<file path="src/rtl/fgp_tx_sched.sv">
// fgp_tx_sched: packet sequencer for the fgp_tx/eth_tx pipeline.
// Walks a full frame chunk by chunk and interleaves single-chunk requests.
// Each packet gets one start pulse and a held offset. A packet ends on
// pkt_done or on a watchdog expiry. The next start then waits out an idle gap.
module fgp_tx_sched #(
    parameter int NUM_CHUNKS     = 150,
    parameter int GAP_CYCLES     = 96,
    parameter int TIMEOUT_CYCLES = 4096
) (
    input  logic       clk,
    input  logic       rst_n,
    input  logic       frame_req,
    input  logic       chunk_req,
    input  logic [7:0] chunk_offset,
    input  logic       pkt_done,
    output logic       pkt_start,
    output logic [7:0] pkt_offset,
    output logic       busy,
    output logic       frame_done,
    output logic       chunk_ack,
    output logic       err
);

    localparam int GAP_W = (GAP_CYCLES > 1) ? $clog2(GAP_CYCLES) : 1;
    localparam int WD_W  = $clog2(TIMEOUT_CYCLES);

    localparam logic [8:0]       NUM_CHUNKS_V = 9'(NUM_CHUNKS);
    localparam logic [7:0]       LAST_IDX     = 8'(NUM_CHUNKS - 1);
    localparam logic [GAP_W-1:0] GAP_LOAD     = GAP_W'((GAP_CYCLES > 0) ? GAP_CYCLES - 1 : 0);
    // The watchdog counts cycles since the pkt_start cycle. The START cycle
    // counts as 0, so the first WAIT_DONE cycle sees 1.
    localparam logic [WD_W-1:0]  WD_LAST      = WD_W'(TIMEOUT_CYCLES - 1);

    typedef enum logic [1:0] {
        IDLE,
        START,
        WAIT_DONE,
        GAP
    } state_t;

    state_t           state, state_d;
    logic             frame_pend, frame_pend_d;
    logic             frame_active, frame_active_d;
    logic [7:0]       frame_idx, frame_idx_d;
    logic             chunk_pend, chunk_pend_d;
    logic [7:0]       chunk_buf, chunk_buf_d;
    logic             cur_chunk, cur_chunk_d;
    logic [GAP_W-1:0] gap_cnt, gap_cnt_d;
    logic [WD_W-1:0]  wd_cnt, wd_cnt_d;
    logic [7:0]       pkt_offset_d;
    logic             pkt_start_d, busy_d, frame_done_d, chunk_ack_d, err_d;
    logic             sel_go, done_now, chunk_valid;

    assign chunk_valid = ({1'b0, chunk_offset} < NUM_CHUNKS_V);

    // Next-state, selection, request capture and registered-output values
    always_comb begin
        // NOTE: every variable gets a default first so no path leaves it unassigned and infers a latch.
        state_d        = state;
        frame_pend_d   = frame_pend;
        frame_active_d = frame_active;
        frame_idx_d    = frame_idx;
        chunk_pend_d   = chunk_pend;
        chunk_buf_d    = chunk_buf;
        cur_chunk_d    = cur_chunk;
        gap_cnt_d      = gap_cnt;
        wd_cnt_d       = wd_cnt;
        pkt_offset_d   = pkt_offset;
        pkt_start_d    = 1'b0;
        frame_done_d   = 1'b0;
        chunk_ack_d    = 1'b0;
        err_d          = 1'b0;
        sel_go         = 1'b0;
        done_now       = 1'b0;

        case (state)
            IDLE: sel_go = 1'b1;
            START: begin
                state_d  = WAIT_DONE;
                wd_cnt_d = WD_W'(1);
            end
            WAIT_DONE: begin
                wd_cnt_d = wd_cnt + 1'b1;
                if (pkt_done) begin
                    done_now = 1'b1;
                end else if (wd_cnt == WD_LAST) begin
                    done_now = 1'b1;
                    err_d    = 1'b1;
                end
                if (done_now) begin
                    if (cur_chunk) begin
                        chunk_ack_d = 1'b1;
                    end else if (frame_idx == LAST_IDX) begin
                        frame_done_d   = 1'b1;
                        frame_active_d = 1'b0;
                    end
                    if (GAP_CYCLES == 0) begin
                        sel_go = 1'b1;
                    end else begin
                        state_d   = GAP;
                        gap_cnt_d = GAP_LOAD;
                    end
                end
            end
            GAP: begin
                if (gap_cnt == '0) sel_go = 1'b1;
                else               gap_cnt_d = gap_cnt - 1'b1;
            end
            default: state_d = IDLE;
        endcase

        // Pick the next packet: a pending chunk first, then the active frame,
        // then a new frame. The consumed flag is cleared here so that a new
        // request captured below in the same cycle survives.
        if (sel_go) begin
            state_d = IDLE;
            if (chunk_pend) begin
                state_d      = START;
                pkt_start_d  = 1'b1;
                pkt_offset_d = chunk_buf;
                cur_chunk_d  = 1'b1;
                chunk_pend_d = 1'b0;
            end else if (frame_active_d) begin
                state_d      = START;
                pkt_start_d  = 1'b1;
                pkt_offset_d = frame_idx + 8'd1;
                frame_idx_d  = frame_idx + 8'd1;
                cur_chunk_d  = 1'b0;
            end else if (frame_pend) begin
                state_d        = START;
                pkt_start_d    = 1'b1;
                pkt_offset_d   = 8'd0;
                frame_idx_d    = 8'd0;
                frame_active_d = 1'b1;
                frame_pend_d   = 1'b0;
                cur_chunk_d    = 1'b0;
            end
        end

        // New requests take priority over the clears made above
        if (frame_req) frame_pend_d = 1'b1;
        if (chunk_req) begin
            if (chunk_valid) begin
                chunk_pend_d = 1'b1;
                chunk_buf_d  = chunk_offset;
            end else begin
                err_d = 1'b1;
            end
        end

        busy_d = (state_d != IDLE) || frame_pend_d || chunk_pend_d || frame_active_d;
    end

    // State and output registers
    always_ff @(posedge clk or negedge rst_n) begin
        // NOTE: sequential state uses non-blocking assignments so every register samples pre-edge values.
        if (!rst_n) begin
            state        <= IDLE;
            frame_pend   <= 1'b0;
            frame_active <= 1'b0;
            frame_idx    <= 8'd0;
            chunk_pend   <= 1'b0;
            chunk_buf    <= 8'd0;
            cur_chunk    <= 1'b0;
            gap_cnt      <= '0;
            wd_cnt       <= '0;
            pkt_start    <= 1'b0;
            pkt_offset   <= 8'd0;
            busy         <= 1'b0;
            frame_done   <= 1'b0;
            chunk_ack    <= 1'b0;
            err          <= 1'b0;
        end else begin
            state        <= state_d;
            frame_pend   <= frame_pend_d;
            frame_active <= frame_active_d;
            frame_idx    <= frame_idx_d;
            chunk_pend   <= chunk_pend_d;
            chunk_buf    <= chunk_buf_d;
            cur_chunk    <= cur_chunk_d;
            gap_cnt      <= gap_cnt_d;
            wd_cnt       <= wd_cnt_d;
            pkt_start    <= pkt_start_d;
            pkt_offset   <= pkt_offset_d;
            busy         <= busy_d;
            frame_done   <= frame_done_d;
            chunk_ack    <= chunk_ack_d;
            err          <= err_d;
        end
    end

endmodule

</file>
<file path="config.mk">
export PLATFORM = asap7
export DESIGN_NAME = fgp_tx_sched
export DESIGN_NICKNAME = d
export VERILOG_FILES = /design/src/rtl/fgp_tx_sched.sv
export SDC_FILE = /design/constraint.sdc
export NUM_CORES = 1
export LEC_CHECK = 0
export BUFFER_PORTS_ARGS = -buffer_cell BUFx4_ASAP7_75t_R
export CAP_MARGIN = 20
export CORE_MARGIN = 1.2
export CORE_UTILIZATION = 64
export CORNER = TC
export DETAILED_ROUTE_END_ITERATION = 10
export PLACE_DENSITY = 0.86
export SYNTH_ARGS = -nofsm -noshare
export SYNTH_HDL_FRONTEND = slang
export SYNTH_SLANG_ARGS = --single-unit
</file>
<file path="constraint.sdc">
# times in ps, capacitances in fF
create_clock -name clk -period 869 [get_ports clk]
set_clock_uncertainty 20 [all_clocks]
set_input_delay 86.9 -clock clk [delete_from_list [all_inputs] [get_ports clk]]
set_output_delay 86.9 -clock clk [all_outputs]
set_load 2 [all_outputs]
</file>
==> Word-level counts from Yosys, hierarchy flattened <==
Cells that the tools add are included.
{ "totals": {"out_inout_bits": 13, "reg_bits": 54, "word_cells": 90, "inputBits": 13} }
{ "op_classes": {"n_bitwise": 1, "add_sub_neg": 3, "muxes": 49, "n_reduce_logical": 14, "n_eq_ne": 7, "n_lt_le_gt_ge": 1} }
{ "ops": {"columns": ["op", "n"], "rows": [
  ["two-way mux 1 bit", 38],
  ["two-way mux 8 bit", 3],
  ["case mux 12 bit (2 select lines)", 1],
  ["two-way mux 7 bit", 2],
  ["case mux 7 bit (2 select lines)", 1],
  ["adder 12 x 1 -> 12 bit (second input constant)", 1],
  ["== test 12 bit (second input constant)", 1],
  ["adder 8 x 1 -> 8 bit (second input constant)", 1],
  ["== test 8 bit (second input constant)", 1],
  ["< comparator 8 bit (second input constant)", 1],
  ["nonzero test 2 bit", 4],
  ["logical NOT 7 bit", 1],
  ["subtractor 7 x 1 -> 7 bit (second input constant)", 1],
  ["AND reduction 3 bit", 2],
  ["== test 2 bit (second input constant)", 2],
  ["two-way mux 2 bit", 2],
  ["!= test 2 bit (second input constant)", 2],
  ["case mux 2 bit (2 select lines)", 1],
  ["AND reduction 2 bit", 2],
  ["logical OR 1 bit", 3],
  ["nonzero test 3 bit", 1],
  ["== test 2 x 1 -> 1 bit (second input constant)", 1],
  ["logical NOT 2 bit", 1],
  ["case mux 1 bit (2 select lines)", 1],
  ["inverter 1 bit", 1]
]} }

==> Depth between registers and ports, before layout <==
Gate-level depths: netlist of the first run.
{ "logic_depth": {"ltp_word": 13, "mapped_depth": 8, "mapped_depth_nobuf": 5} }

==> Worst setup path before layout of the first run <==
Ideal clock, no wire load.
{ "synth_path": {"path_kind": "flip-flop to flip-flop", "from": "register gap_cnt[0]", "to": "register frame_idx[3]", "t_arrival_ps": 267.8, "setup_time_ps": 19.0, "stages_incl_launch_ff": 8, "synth_period_minus_slack_ps": 306.9, "n_path_buf": 2, "setup_slack_ps": 562.1, "t_required_ps": 830.0, "path_cell_list": "DFFASRHQNx1 > AND3x1 > AO32x1 > BUFx2 > AND3x1 > BUFx2 > AND3x1 > AO21x1"} }
{ "synth_between": {"elab_chain_len": 4} }
{ "synth_lines": {"columns": ["element", "line", "text"], "rows": [
  ["from (decl)", "48", "logic [GAP_W-1:0] gap_cnt, gap_cnt_d;"],
  ["from (signal assigned)", "181", "gap_cnt <= gap_cnt_d;"],
  ["logical NOT 7 bit", "106", "if (gap_cnt == '0) sel_go = 1'b1;"],
  ["two-way mux 1 bit", "106", null],
  ["case mux 1 bit (2 select lines)", "76", "case (state)"],
  ["AND reduction 3 bit (no line)", null, null],
  ["to (signal assigned)", "177", "frame_idx <= frame_idx_d;"],
  ["to (decl)", "44", "logic [7:0] frame_idx, frame_idx_d;"]
]} }
Every way passes these cells.
A chain may end at the register's enable or synchronous reset.

==> Worst setup path in the final report of the first run <==
{ "layout_path": {"from": "register state[0]", "to": "register frame_idx[5]"} }
{ "layout_between": {"elab_chain_len": 4, "word_cells_on_any_way": 8, "classes_between": "eq/ne: 2; mux: 3; reduce/logical: 3"} }
{ "layout_lines": {"columns": ["element", "line", "text"], "rows": [
  ["from (decl)", "41", "state_t state, state_d;"],
  ["from (signal assigned)", "174", "state <= state_d;"],
  ["== test 2 bit", "76", null],
  ["two-way mux 1 bit", "76", null],
  ["nonzero test 2 bit (no line)", null, null],
  ["AND reduction 3 bit (no line)", null, null]
]} }
Parallel ways exist; a longest one is shown, timed or not.

==> reports/qor.txt, run 1 <==
Area grow syn2layout -> 16.29%
Placer Congestion -> 0.5786
Placement Setup Slack -> 516.1 ps
Clock buffer depth -> 2
Crit path required time -> 896 ps
Share of post-route cells with drive strength above 1 -> 0.2207
Worst Setup End Kind -> flop
Placement Cell Area -> 47.20 sq um
Final HPWL from detailed placement -> 518.3 microns
Resize count post-CTS -> 0
First-pass GRT wire length -> 1.162 mm
Final Cycle Share -> 0.4215
Root buf cell -> BUFx2
Clk Latency, worst-skew pair -> 62 ps
Number of remaining DRC errors -> 0
Slew HR -> 0.5864
Synth area leader -> DFFASRHQNx1
Die Y -> 10.45 microns
Synth area leaders -> DFFASRHQNx1, AO21x1, INVx1
Final Hold Vio Count -> 0
Full die area -> 109.1 sq um
Nets -> 379
Most common library cells after synthesis -> DFFASRHQNx1, INVx1, AO21x1
Main synth FF type -> DFFASRHQNx1
Max Cap Viol -> 0
Crit path launch type -> flop
Initial Utilization -> 0.6624
Setup TNS -> 0 ps
# clock sinks -> 54
Slew Viols, Final -> 0
CP Max Fanout -> 14
Sequential area share after synthesis -> 0.4938
Clock-pin slew on the worst setup and hold paths -> 54 ps
Ys async rst share -> 1.000
Antenna-violating nets left -> 0
Die W -> 10.45 microns
Run status -> finished, final reports clean
# setup viols final -> 0
Worst Path Class, Setup -> flop to flop
Vias post-DR -> 2,853
Synth cell types -> 29
Warnings from Yosys -> 1
Routed len/inst -> 1.628 microns
Setup WS post-layout -> 502.7 ps
Total track usage -> 0.08082
Largest net degree at the start of global routing -> 55
Design area -> 48.20 sq um
Power Density -> 3053 nW/um^2
Number of global-route vias before repair -> 2,608
Post-CTS setup buffers -> 0
Count leader, synth -> DFFASRHQNx1
Drt pass-1 iters -> 4
Rows -> 29
DR vias/cell -> 6.713
# IOs -> 26
Initial drt markers -> 97
Share of the synthesized area in the top cell type -> 0.4938
Cts hold-fix bufs -> 0
Register bit total from synthesis -> 54
CTS buffer count -> 5
Antenna cells -> 0
Post-Route WL -> 692 microns
Leakage -> 34.88 nW
Crit path DAT -> 393 ps
Slew @ Worst Pin -> 132.4 ps
Netlist Area Pre-Place -> 41.45 sq um
Min-delay worst type -> input port to asynchronous set/reset pin
Gr ovfl total -> 0
IO buf count -> 25
H-tree Lvls -> 2
FMAX -> 2730 MHz
Core box area -> 62.58 sq um
# fillers -> 333
Syn Inst Count -> 291
Final worst path period need -> 366.3 ps
Worst vdd ir -> 0.001017 V
RSZ-0062 raised after global routing -> false
Synthesized area per cell -> 0.1424 sq um
CTS tree -> done
power by group:
part | switching, mW | total [mW] | internal (mW) | leakage (nW)
Combinational | 0.0152 | 0.0333 | 0.0181 | 25.1
Sequential | 0.0118 | 0.0756 | 0.0638 | 8.82
Clock | 0.0257 | 0.0383 | 0.0126 | 0.944
Total | 0.0527 | 0.147 | 0.0944 | 34.9
final timing paths:
kind                            start            to  slack [ps]  cells past startpoint
max                          state[0]  frame_idx[5]         503                      5
min                             rst_n     wd_cnt[9]          15                      1
max reg2reg                  state[0]  frame_idx[5]         503                      5
min reg2reg                wd_cnt[11]    wd_cnt[11]          38                      1
max in group asynchronous       rst_n  frame_idx[3]         772                      1
min in group clk            frame_req    frame_pend          22                      2
metal layers:
layer  global-route usage  wire [microns]
M7                      0               0
M6                      0               0
M5                0.01970              15
M4                0.02631              66
M3                 0.1689             372
M2                 0.1793             238
cell families (layout without fill, tap and decap cells):
family	after synthesis	after routing	share of synthesized area
flops	54	54	0.4938
other cells	1	54	0.001055
buf+inv	60	83	0.07246
simple gates	95	95	0.2125
xor+xnor	7	7	0.02708
compound gates	74	74	0.1931
per-stage QoR:
step	cells	util	total power, mW	hold slack [ps]
floorplan	344	-	0.1056	36.03
global placement	417	0.7542	0.1096	39.59
detailed placement	417	0.7542	0.1104	40.20
CTS	425	0.7703	0.1467	20.65
global route	425	0.7703	0.1522	13.74
finish	425	0.7703	0.1472	15.46
worst max-delay path, cell delays in order (launching register included):
cell,delay (ps)
DFFASRHQNx1,112
NOR2x1,20
AO32x1,60
AND3x1,68
AND5x1,51
AO21x1,17
flip-flops by register name (all words and copies together) (netlist names):
| signal | cells |
|---|---|
| pkt_start | 1 |
| frame_active | 1 |
| chunk_ack | 1 |
| state | 2 |
| pkt_offset | 8 |
| frame_idx | 8 |
| err | 1 |
| frame_done | 1 |
| chunk_buf | 8 |
| wd_cnt | 12 |
| cur_chunk | 1 |
| chunk_pend | 1 |
| busy | 1 |
| frame_pend | 1 |
| gap_cnt | 7 |
layout make-up:
| class | instances | area (sq um) | area share |
|---|---|---|---|
| flip-flops and latches | 54 | 20.47 | 0.4247 |
| multi-input cells | 176 | 17.93 | 0.3721 |
| repair buffers | 25 | 2.552 | 0.05293 |
| tie cells | 54 | 2.362 | 0.04900 |
| inverters | 50 | 2.187 | 0.04537 |
| well taps | 58 | 1.691 | 0.03509 |
| clock buffers | 6 | 0.5686 | 0.01180 |
| clock inverters | 2 | 0.4374 | 0.009074 |
cells in the final DEF, fill, tap and decap left out, types with 4 or more instances in the layout:
| cell type | Yosys | final |
|---|---|---|
| AND2x2 | 10 | 10 |
| OA22x2 | 4 | 4 |
| AND4x1 | 5 | 5 |
| OAI21x1 | 14 | 14 |
| OR3x1 | 12 | 12 |
| OA211x2 | 6 | 6 |
| XNOR2x2 | 4 | 4 |
| AO21x1 | 28 | 28 |
| DFFASRHQNx1 | 54 | 54 |
| BUFx2 | 8 | 5 |
| NOR2x1 | 11 | 11 |
| OA21x2 | 10 | 10 |
| TIEHIx1 | 1 | 54 |
| AND3x1 | 14 | 14 |
| BUFx4 | 0 | 25 |
| AND5x1 | 5 | 5 |
| OR4x1 | 8 | 8 |
| OR2x2 | 10 | 10 |
| INVx1 | 50 | 50 |
| NAND2x1 | 16 | 16 |
Note: power is estimated with default switching activity, not from simulation.
==> run 2, diff against run 1 <==
--- a/config.mk
+++ b/config.mk
@@ -8,10 +8,10 @@
 export BUFFER_PORTS_ARGS = -buffer_cell BUFx4_ASAP7_75t_R
 export CAP_MARGIN = 20
 export CORE_MARGIN = 1.2
-export CORE_UTILIZATION = 64
+export CORE_UTILIZATION = 54
 export CORNER = TC
 export DETAILED_ROUTE_END_ITERATION = 10
-export PLACE_DENSITY = 0.86
+export PLACE_DENSITY = 0.78
 export SYNTH_ARGS = -nofsm -noshare
 export SYNTH_HDL_FRONTEND = slang
 export SYNTH_SLANG_ARGS = --single-unit
==> constraint.sdc (replaced) <==
# times in ps, capacitances in fF
create_clock -name clk -period 320 [get_ports clk]
set_clock_uncertainty 20 [all_clocks]
set_input_delay 32 -clock clk [delete_from_list [all_inputs] [get_ports clk]]
set_output_delay 32 -clock clk [all_outputs]
set_load 2 [all_outputs]
==> run 2 against run 1 <==
Count of clock-buffer cells in the layout up 1. Setup slack worse by 490 ps. Sequential share of layout area down 2.9 points. Non-clock buffer count up 48. Global-route usage down 0.60 points. Total power rose to 2.7 times the previous value. Largest cell class unchanged. Worst hold slack worse by 12 ps. Sequential cell count unchanged. Critical path depth up 1. Core utilization down 5.9 points. First-iteration DRC count down 3.1%. Cell count up 12%.
==> reports/qor.txt, run 2 (same netlist as run 1, synthesis figures left out) <==
Root buf cell -> BUFx2 (unchanged)
Clock-pin slew on the worst setup and hold paths -> 46 ps (was 54 ps)
Post-Route WL -> 743 microns (was 692 microns)
# fillers -> 369 (was 333)
Gr ovfl total -> 0 (unchanged)
Antenna cells -> 0 (unchanged)
Resize count post-CTS -> 0 (unchanged)
Net Sw Power -> 0.1373 mW (was 0.05270 mW)
CTS buffer count -> 5 (unchanged)
Clock power frac -> 0.205 (was 0.260)
H-tree Lvls -> 2 (unchanged)
RR Startpoint -> gap_cnt[3] (was state[0])
Rows -> 31 (was 29)
Crit path top cell by count -> AND4x1
Crit path launch type -> flop (unchanged)
Slew @ Worst Pin -> 258.8 ps (was 132.4 ps)
Power Density -> 7787 nW/um^2 (was 3053 nW/um^2)
Nets -> 427 (was 379)
Full die area -> 124.6 sq um (was 109.1 sq um)
R2R depth -> 6 (was 5)
Int Pwr -> 0.2655 mW (was 0.09444 mW)
Final Hold Vio Count -> 0 (unchanged)
Die Y -> 11.16 microns (was 10.45 microns)
Slew HR -> 0.1913 (was 0.5864)
# IOs -> 26 (unchanged)
Drt pass-1 iters -> 4 (unchanged)
Routed wl M4 -> 69 microns (was 66 microns)
Worst Path Class, Setup -> flop to flop (unchanged)
CTS tree -> done (unchanged)
Largest register FFs -> 12 (unchanged)
Number of remaining DRC errors -> 0 (unchanged)
Worst Setup End Kind -> flop (unchanged)
Antenna-violating nets left -> 0 (unchanged)
M3 routed WL -> 408 microns (was 372 microns)
FMAX -> 3254 MHz (was 2730 MHz)
Initial Utilization -> 0.5696 (was 0.6624)
Die W -> 11.16 microns (was 10.45 microns)
Initial drt markers -> 94 (was 97)
Slew Viols, Final -> 0 (unchanged)
First-pass GRT wire length -> 1.237 mm (was 1.162 mm)
Number of global-route vias before repair -> 2,746 (was 2,608)
Min-delay worst type -> input port to flop (was input port to asynchronous set/reset pin)
Placer Congestion -> 0.5491 (was 0.5786)
Largest reg by FF count -> wd_cnt (unchanged)
Share of post-route cells with drive strength above 1 -> 0.3108 (was 0.2207)
Final worst path period need -> 307.3 ps (was 366.3 ps)
Logic pwr share -> 0.321 (was 0.226)
DR vias/cell -> 6.281 (was 6.713)
Sw frac -> 0.3408 (was 0.3581)
Max Cap Viol -> 0 (unchanged)
CP Max Fanout -> 9 (was 14)
Final Cycle Share -> 0.9602 (was 0.4215)
RSZ-0062 raised after global routing -> false (unchanged)
Total track usage -> 0.07487 (was 0.08082)
Hold Path Stages -> 3
Routed length on M2 -> 256 microns (was 238 microns)
Final HPWL from detailed placement -> 560.6 microns (was 518.3 microns)
Leakage -> 40.16 nW (was 34.88 nW)
Setup TNS -> 0 ps (unchanged)
R2R Path End -> frame_idx[4] (was frame_idx[5])
# clock sinks -> 54 (unchanged)
# setup viols final -> 0 (unchanged)
Placement Cell Area -> 49.32 sq um (was 47.20 sq um)
Routed len/inst -> 1.558 microns (was 1.628 microns)
Crit path required time -> 341 ps (was 896 ps)
Final Util -> 0.7109 (was 0.7703)
Final Power -> 0.4028 mW (was 0.1472 mW)
Clk Latency, worst-skew pair -> 57 ps (was 62 ps)
IO buf count -> 25 (unchanged)
Design area -> 51.73 sq um (was 48.20 sq um)
Share of power burned in registers -> 0.473 (was 0.514)
Max incr delay on CP -> 76 ps (was 112 ps)
Area grow syn2layout -> 24.80% (was 16.29%)
Vias post-DR -> 2,996 (was 2,853)
Crit-path cells -> AND4x1, AO32x1, AND3x1, BUFx3, AND4x1, AO21x1 (was NOR2x1, AO32x1, AND3x1, AND5x1, AO21x1)
Post-CTS setup buffers -> 0 (unchanged)
Largest net degree at the start of global routing -> 55 (unchanged)
Clock buffer depth -> 2 (unchanged)
Crit path DAT -> 329 ps (was 393 ps)
Worst reg2reg setup slack -> 13 ps (was 503 ps)
Core box area -> 72.77 sq um (was 62.58 sq um)
Commonest cells after routing, fill and taps aside -> DFFASRHQNx1, TIEHIx1, INVx1 (unchanged)
Crit path max-delay cell type -> DFFASRHQNx1 (unchanged)
Critical Path End -> frame_idx[4] (was frame_idx[5])
Run status -> finished, final reports clean (unchanged)
Crit path launch -> gap_cnt[3] (was state[0])
Worst vdd ir -> 0.002999 V (was 0.001017 V)
==> run 2: through the flow <==
step                      hold WS [ps]  setup slack [ps]  cells
after detailed placement         40.80             20.69    444
after global routing            0.2572             6.004    477
after floorplan                 -9.163             13.12    344
final                            3.920             12.72    477
after global placement           40.03             24.79    444
after CTS                        3.597             14.92    477
==> run 2: routing by layer <==
layer,vias up,global-route usage,share of wire
M1,1179,-,-
M2,1638,0.1616,0.34
M3,164,0.1665,0.55
M4,15,0.02003,0.093
M5,0,0.01270,0.013
M6,0,0,0
M7,-,0,0
==> run 2: final cells by class <==
cell class | instances | area, sq um | area share
Sequential cell | 54 | 20.47 | 0.3957
Multi-Input combinational cell | 176 | 17.93 | 0.3467
Timing Repair Buffer | 73 | 6.386 | 0.1234
Tie cell | 54 | 2.362 | 0.04566
Inverter | 50 | 2.187 | 0.04228
Tap cell | 62 | 1.808 | 0.03495
Clock buffer | 7 | 0.5103 | 0.009865
Clock inverter | 1 | 0.07290 | 0.001409
==> run 2: worst min-delay path by stage <==
| stage | startpoint | slack [ps] | to |
|---|---|---|---|
| 2_1_floorplan | rst_n | -9 | busy |
| 3_3_place_gp | wd_cnt[11] | 40 | wd_cnt[11] |
| 3_5_place_dp | wd_cnt[11] | 41 | wd_cnt[11] |
| 4_1_cts | frame_req | 4 | busy |
| 5_1_grt | frame_req | 0.3 | busy |
| 6_report | frame_req | 4 | busy |
==> run 2: power by group through the flow <==
| stage | Combinational, mW | Sequential (mW) | Clock (mW) |
|---|---|---|---|
| after CTS | 0.129 | 0.191 | 0.0840 |
| after global placement | 0.122 | 0.196 | 0 |
| after global routing | 0.136 | 0.193 | 0.0890 |
| after detailed placement | 0.124 | 0.196 | 0 |
| final | 0.129 | 0.191 | 0.0827 |
| after floorplan | 0.0848 | 0.202 | 0 |
==> run 2: critical path: cells and delay by family, from the launching register on <==
family,cells,cell delay (ps)
flops,1,76
compound gates,2,49
buf+inv,1,34
simple gates,3,111
==> run 2: repair_timing <==
| action | CTS | global route |
|---|---|---|
| endpoints found under the setup margin | 0 | 0 |
| hold buffers | 25 | 0 |
| endpoints found under the hold margin | 65 | 0 |
==> run 3, diff against run 2 <==
--- a/config.mk
+++ b/config.mk
@@ -11,6 +11,7 @@
 export CORE_UTILIZATION = 54
 export CORNER = TC
 export DETAILED_ROUTE_END_ITERATION = 10
+export GPL_TIMING_DRIVEN = 0
 export PLACE_DENSITY = 0.78
 export SYNTH_ARGS = -nofsm -noshare
 export SYNTH_HDL_FRONTEND = slang
==> run 3 against run 2 <==
Setup slack worse by 7.9 ps. Sequential cell count unchanged. Global-route usage up 0.10 points. Total power up 4.4%. Die area stayed put. Critical path type unchanged.
==> reports/qor.txt, run 3 (same netlist as run 1, synthesis figures left out) <==
Run status -> finished, final reports clean (unchanged)
Share of post-route cells with drive strength above 1 -> 0.3222 (was 0.3108)
Clock buffer depth -> 2 (unchanged)
Power Density -> 8065 nW/um^2 (was 7787 nW/um^2)
Clock power frac -> 0.216 (was 0.205)
Worst vdd ir -> 0.002332 V (was 0.002999 V)
Antenna cells -> 0 (unchanged)
Leakage -> 40.66 nW (was 40.16 nW)
Drt pass-1 iters -> 2 (was 4)
CTS buffer count -> 5 (unchanged)
Worst Setup End Kind -> flop (unchanged)
Final non-filler cell total -> 481 (was 477)
CTS tree -> done (unchanged)
Share of power burned in registers -> 0.453 (was 0.473)
Slew Viols, Final -> 0 (unchanged)
Area grow syn2layout -> 25.85% (was 24.80%)
Final HPWL from detailed placement -> 525.7 microns (was 560.6 microns)
Placement Setup Slack -> -8.612 ps (was 20.69 ps)
FMAX -> 3173 MHz (was 3254 MHz)
# setup viols final -> 0 (unchanged)
Max Cap Viol -> 0 (unchanged)
IO buf count -> 25 (unchanged)
Placer Congestion -> 0.5259 (was 0.5491)
Die Y -> 11.16 microns (unchanged)
Nets -> 431 (was 427)
# clock sinks -> 54 (unchanged)
Number of remaining DRC errors -> 0 (unchanged)
Crit path required time -> 347 ps (was 341 ps)
Vias post-DR -> 3,086 (was 2,996)
Final Hold Vio Count -> 0 (unchanged)
# IOs -> 26 (unchanged)
Clk Latency, worst-skew pair -> 60 ps (was 57 ps)
Min-delay worst type -> input port to flop (unchanged)
Slew @ Worst Pin -> 241.1 ps (was 258.8 ps)
# fillers -> 385 (was 369)
Sw frac -> 0.3521 (was 0.3408)
Post-Route WL -> 757 microns (was 743 microns)
Logic pwr share -> 0.331 (was 0.321)
CP Max Fanout -> 6 (was 9)
Initial Utilization -> 0.5696 (unchanged)
Total track usage -> 0.07588 (was 0.07487)
Routed len/inst -> 1.574 microns (was 1.558 microns)
Worst Path Class, Setup -> flop to flop (unchanged)
DR vias/cell -> 6.416 (was 6.281)
Root buf cell -> BUFx2 (unchanged)
Net Sw Power -> 0.1481 mW (was 0.1373 mW)
First-pass GRT wire length -> 1.262 mm (was 1.237 mm)
Final Power -> 0.4207 mW (was 0.4028 mW)
Core box area -> 72.77 sq um (unchanged)
Final Cycle Share -> 0.9850 (was 0.9602)
Antenna-violating nets left -> 0 (unchanged)
Largest net degree at the start of global routing -> 55 (unchanged)
Slew HR -> 0.2466 (was 0.1913)
Largest register FFs -> 12 (unchanged)
Final worst path period need -> 315.2 ps (was 307.3 ps)
Crit path DAT -> 342 ps (was 329 ps)
Full die area -> 124.6 sq um (unchanged)
Die W -> 11.16 microns (unchanged)
Worst reg2reg setup slack -> 5 ps (was 13 ps)
Placed Cells -> 431 (was 444)
Largest reg by FF count -> wd_cnt (unchanged)
Crit path launch type -> flop (unchanged)
Gr ovfl total -> 0 (unchanged)
Number of global-route vias before repair -> 2,815 (was 2,746)
H-tree Lvls -> 2 (unchanged)
Final Util -> 0.7169 (was 0.7109)
Setup WS post-layout -> 4.815 ps (was 12.72 ps)
Clock-pin slew on the worst setup and hold paths -> 52 ps (was 46 ps)
Int Pwr -> 0.2725 mW (was 0.2655 mW)
Commonest cells after routing, fill and taps aside -> DFFASRHQNx1, TIEHIx1, INVx1 (unchanged)
Rows -> 31 (unchanged)
Initial drt markers -> 104 (was 94)
[run 3: cell types whose count changed in the layout (fill, tap and decap cells not counted)]
cell and delta:
AND3x1 -1, INVx1 -1, BUFx2 +4, BUFx6f +1
INVx6 +1, INVx5 +1, AND3x2 +1, INVx2 +1
INVx3 -1, BUFx3 -2
[run 3: power by group through the flow]
stage	Combinational [mW]	Clock, mW	Sequential (mW)
finish	0.139	0.0910	0.191
global route	0.146	0.0960	0.192
CTS	0.132	0.0912	0.190
detailed placement	0.101	0	0.206
global placement	0.0982	0	0.205
floorplan	0.0848	0	0.202
[run 3: timing repair]
item | CTS | global route
hold endpoints to repair | 65 | 0
pin swaps | 2 | 5
setup buffers | 10 | 7
gates resized for setup | 3 | 2
setup endpoints to repair | 13 | 11
hold buffers | 25 | 0
[run 3: area by class of cell]
| class | instances | area, sq um | share of cell area |
|---|---|---|---|
| sequential | 54 | 20.47 | 0.3924 |
| buffer | 10 | 0.8602 | 0.01649 |
| multi-input combinational | 176 | 17.95 | 0.3440 |
| inverter | 50 | 2.202 | 0.04220 |
| clock inverter | 2 | 0.2187 | 0.004192 |
| timing repair buffer | 67 | 5.861 | 0.1124 |
| clock buffer | 6 | 0.4374 | 0.008385 |
| tap | 62 | 1.808 | 0.03466 |
| tie | 54 | 2.362 | 0.04528 |
[run 3: worst max-delay path, cell delays in order, from the launching register on]
cell and delay, ps:
DFFASRHQNx1 87, OR5x1 70, OR3x1 39, XNOR2x2 32
AND4x1 30, OA22x2 23
[run 3: final timing paths]
path                                 start            end  cells past startpoint
max                           frame_idx[0]  pkt_offset[7]                      5
min                        chunk_offset[0]   chunk_buf[0]                      4
max reg2reg                   frame_idx[0]  pkt_offset[7]                      5
min reg2reg                     wd_cnt[11]     wd_cnt[11]                      1
max in group asynchronous            rst_n     gap_cnt[2]                      3
min in group asynchronous            rst_n  pkt_offset[5]                      3
[run 3: per-layer routing]
layer	vias to the layer above	share of wire	wire (microns)	track usage
M5	0	0.015	11	0.01471
M2	1718	0.36	269	0.1666
M7	-	0	0	0
M1	1187	-	-	-
M3	166	0.54	409	0.1643
M4	15	0.087	66	0.02164
M6	0	0	0	0
[run 3: through the flow]
stage               cell area, sq um  TNS (ps)  hold WS (ps)
floorplan                      43.77         0        -9.163
global placement               48.13    -39.30         39.53
detailed placement             48.13    -35.16         39.75
CTS                            51.53         0         3.152
global route                   52.17   -0.1861         1.367
finish                         52.17         0         4.568
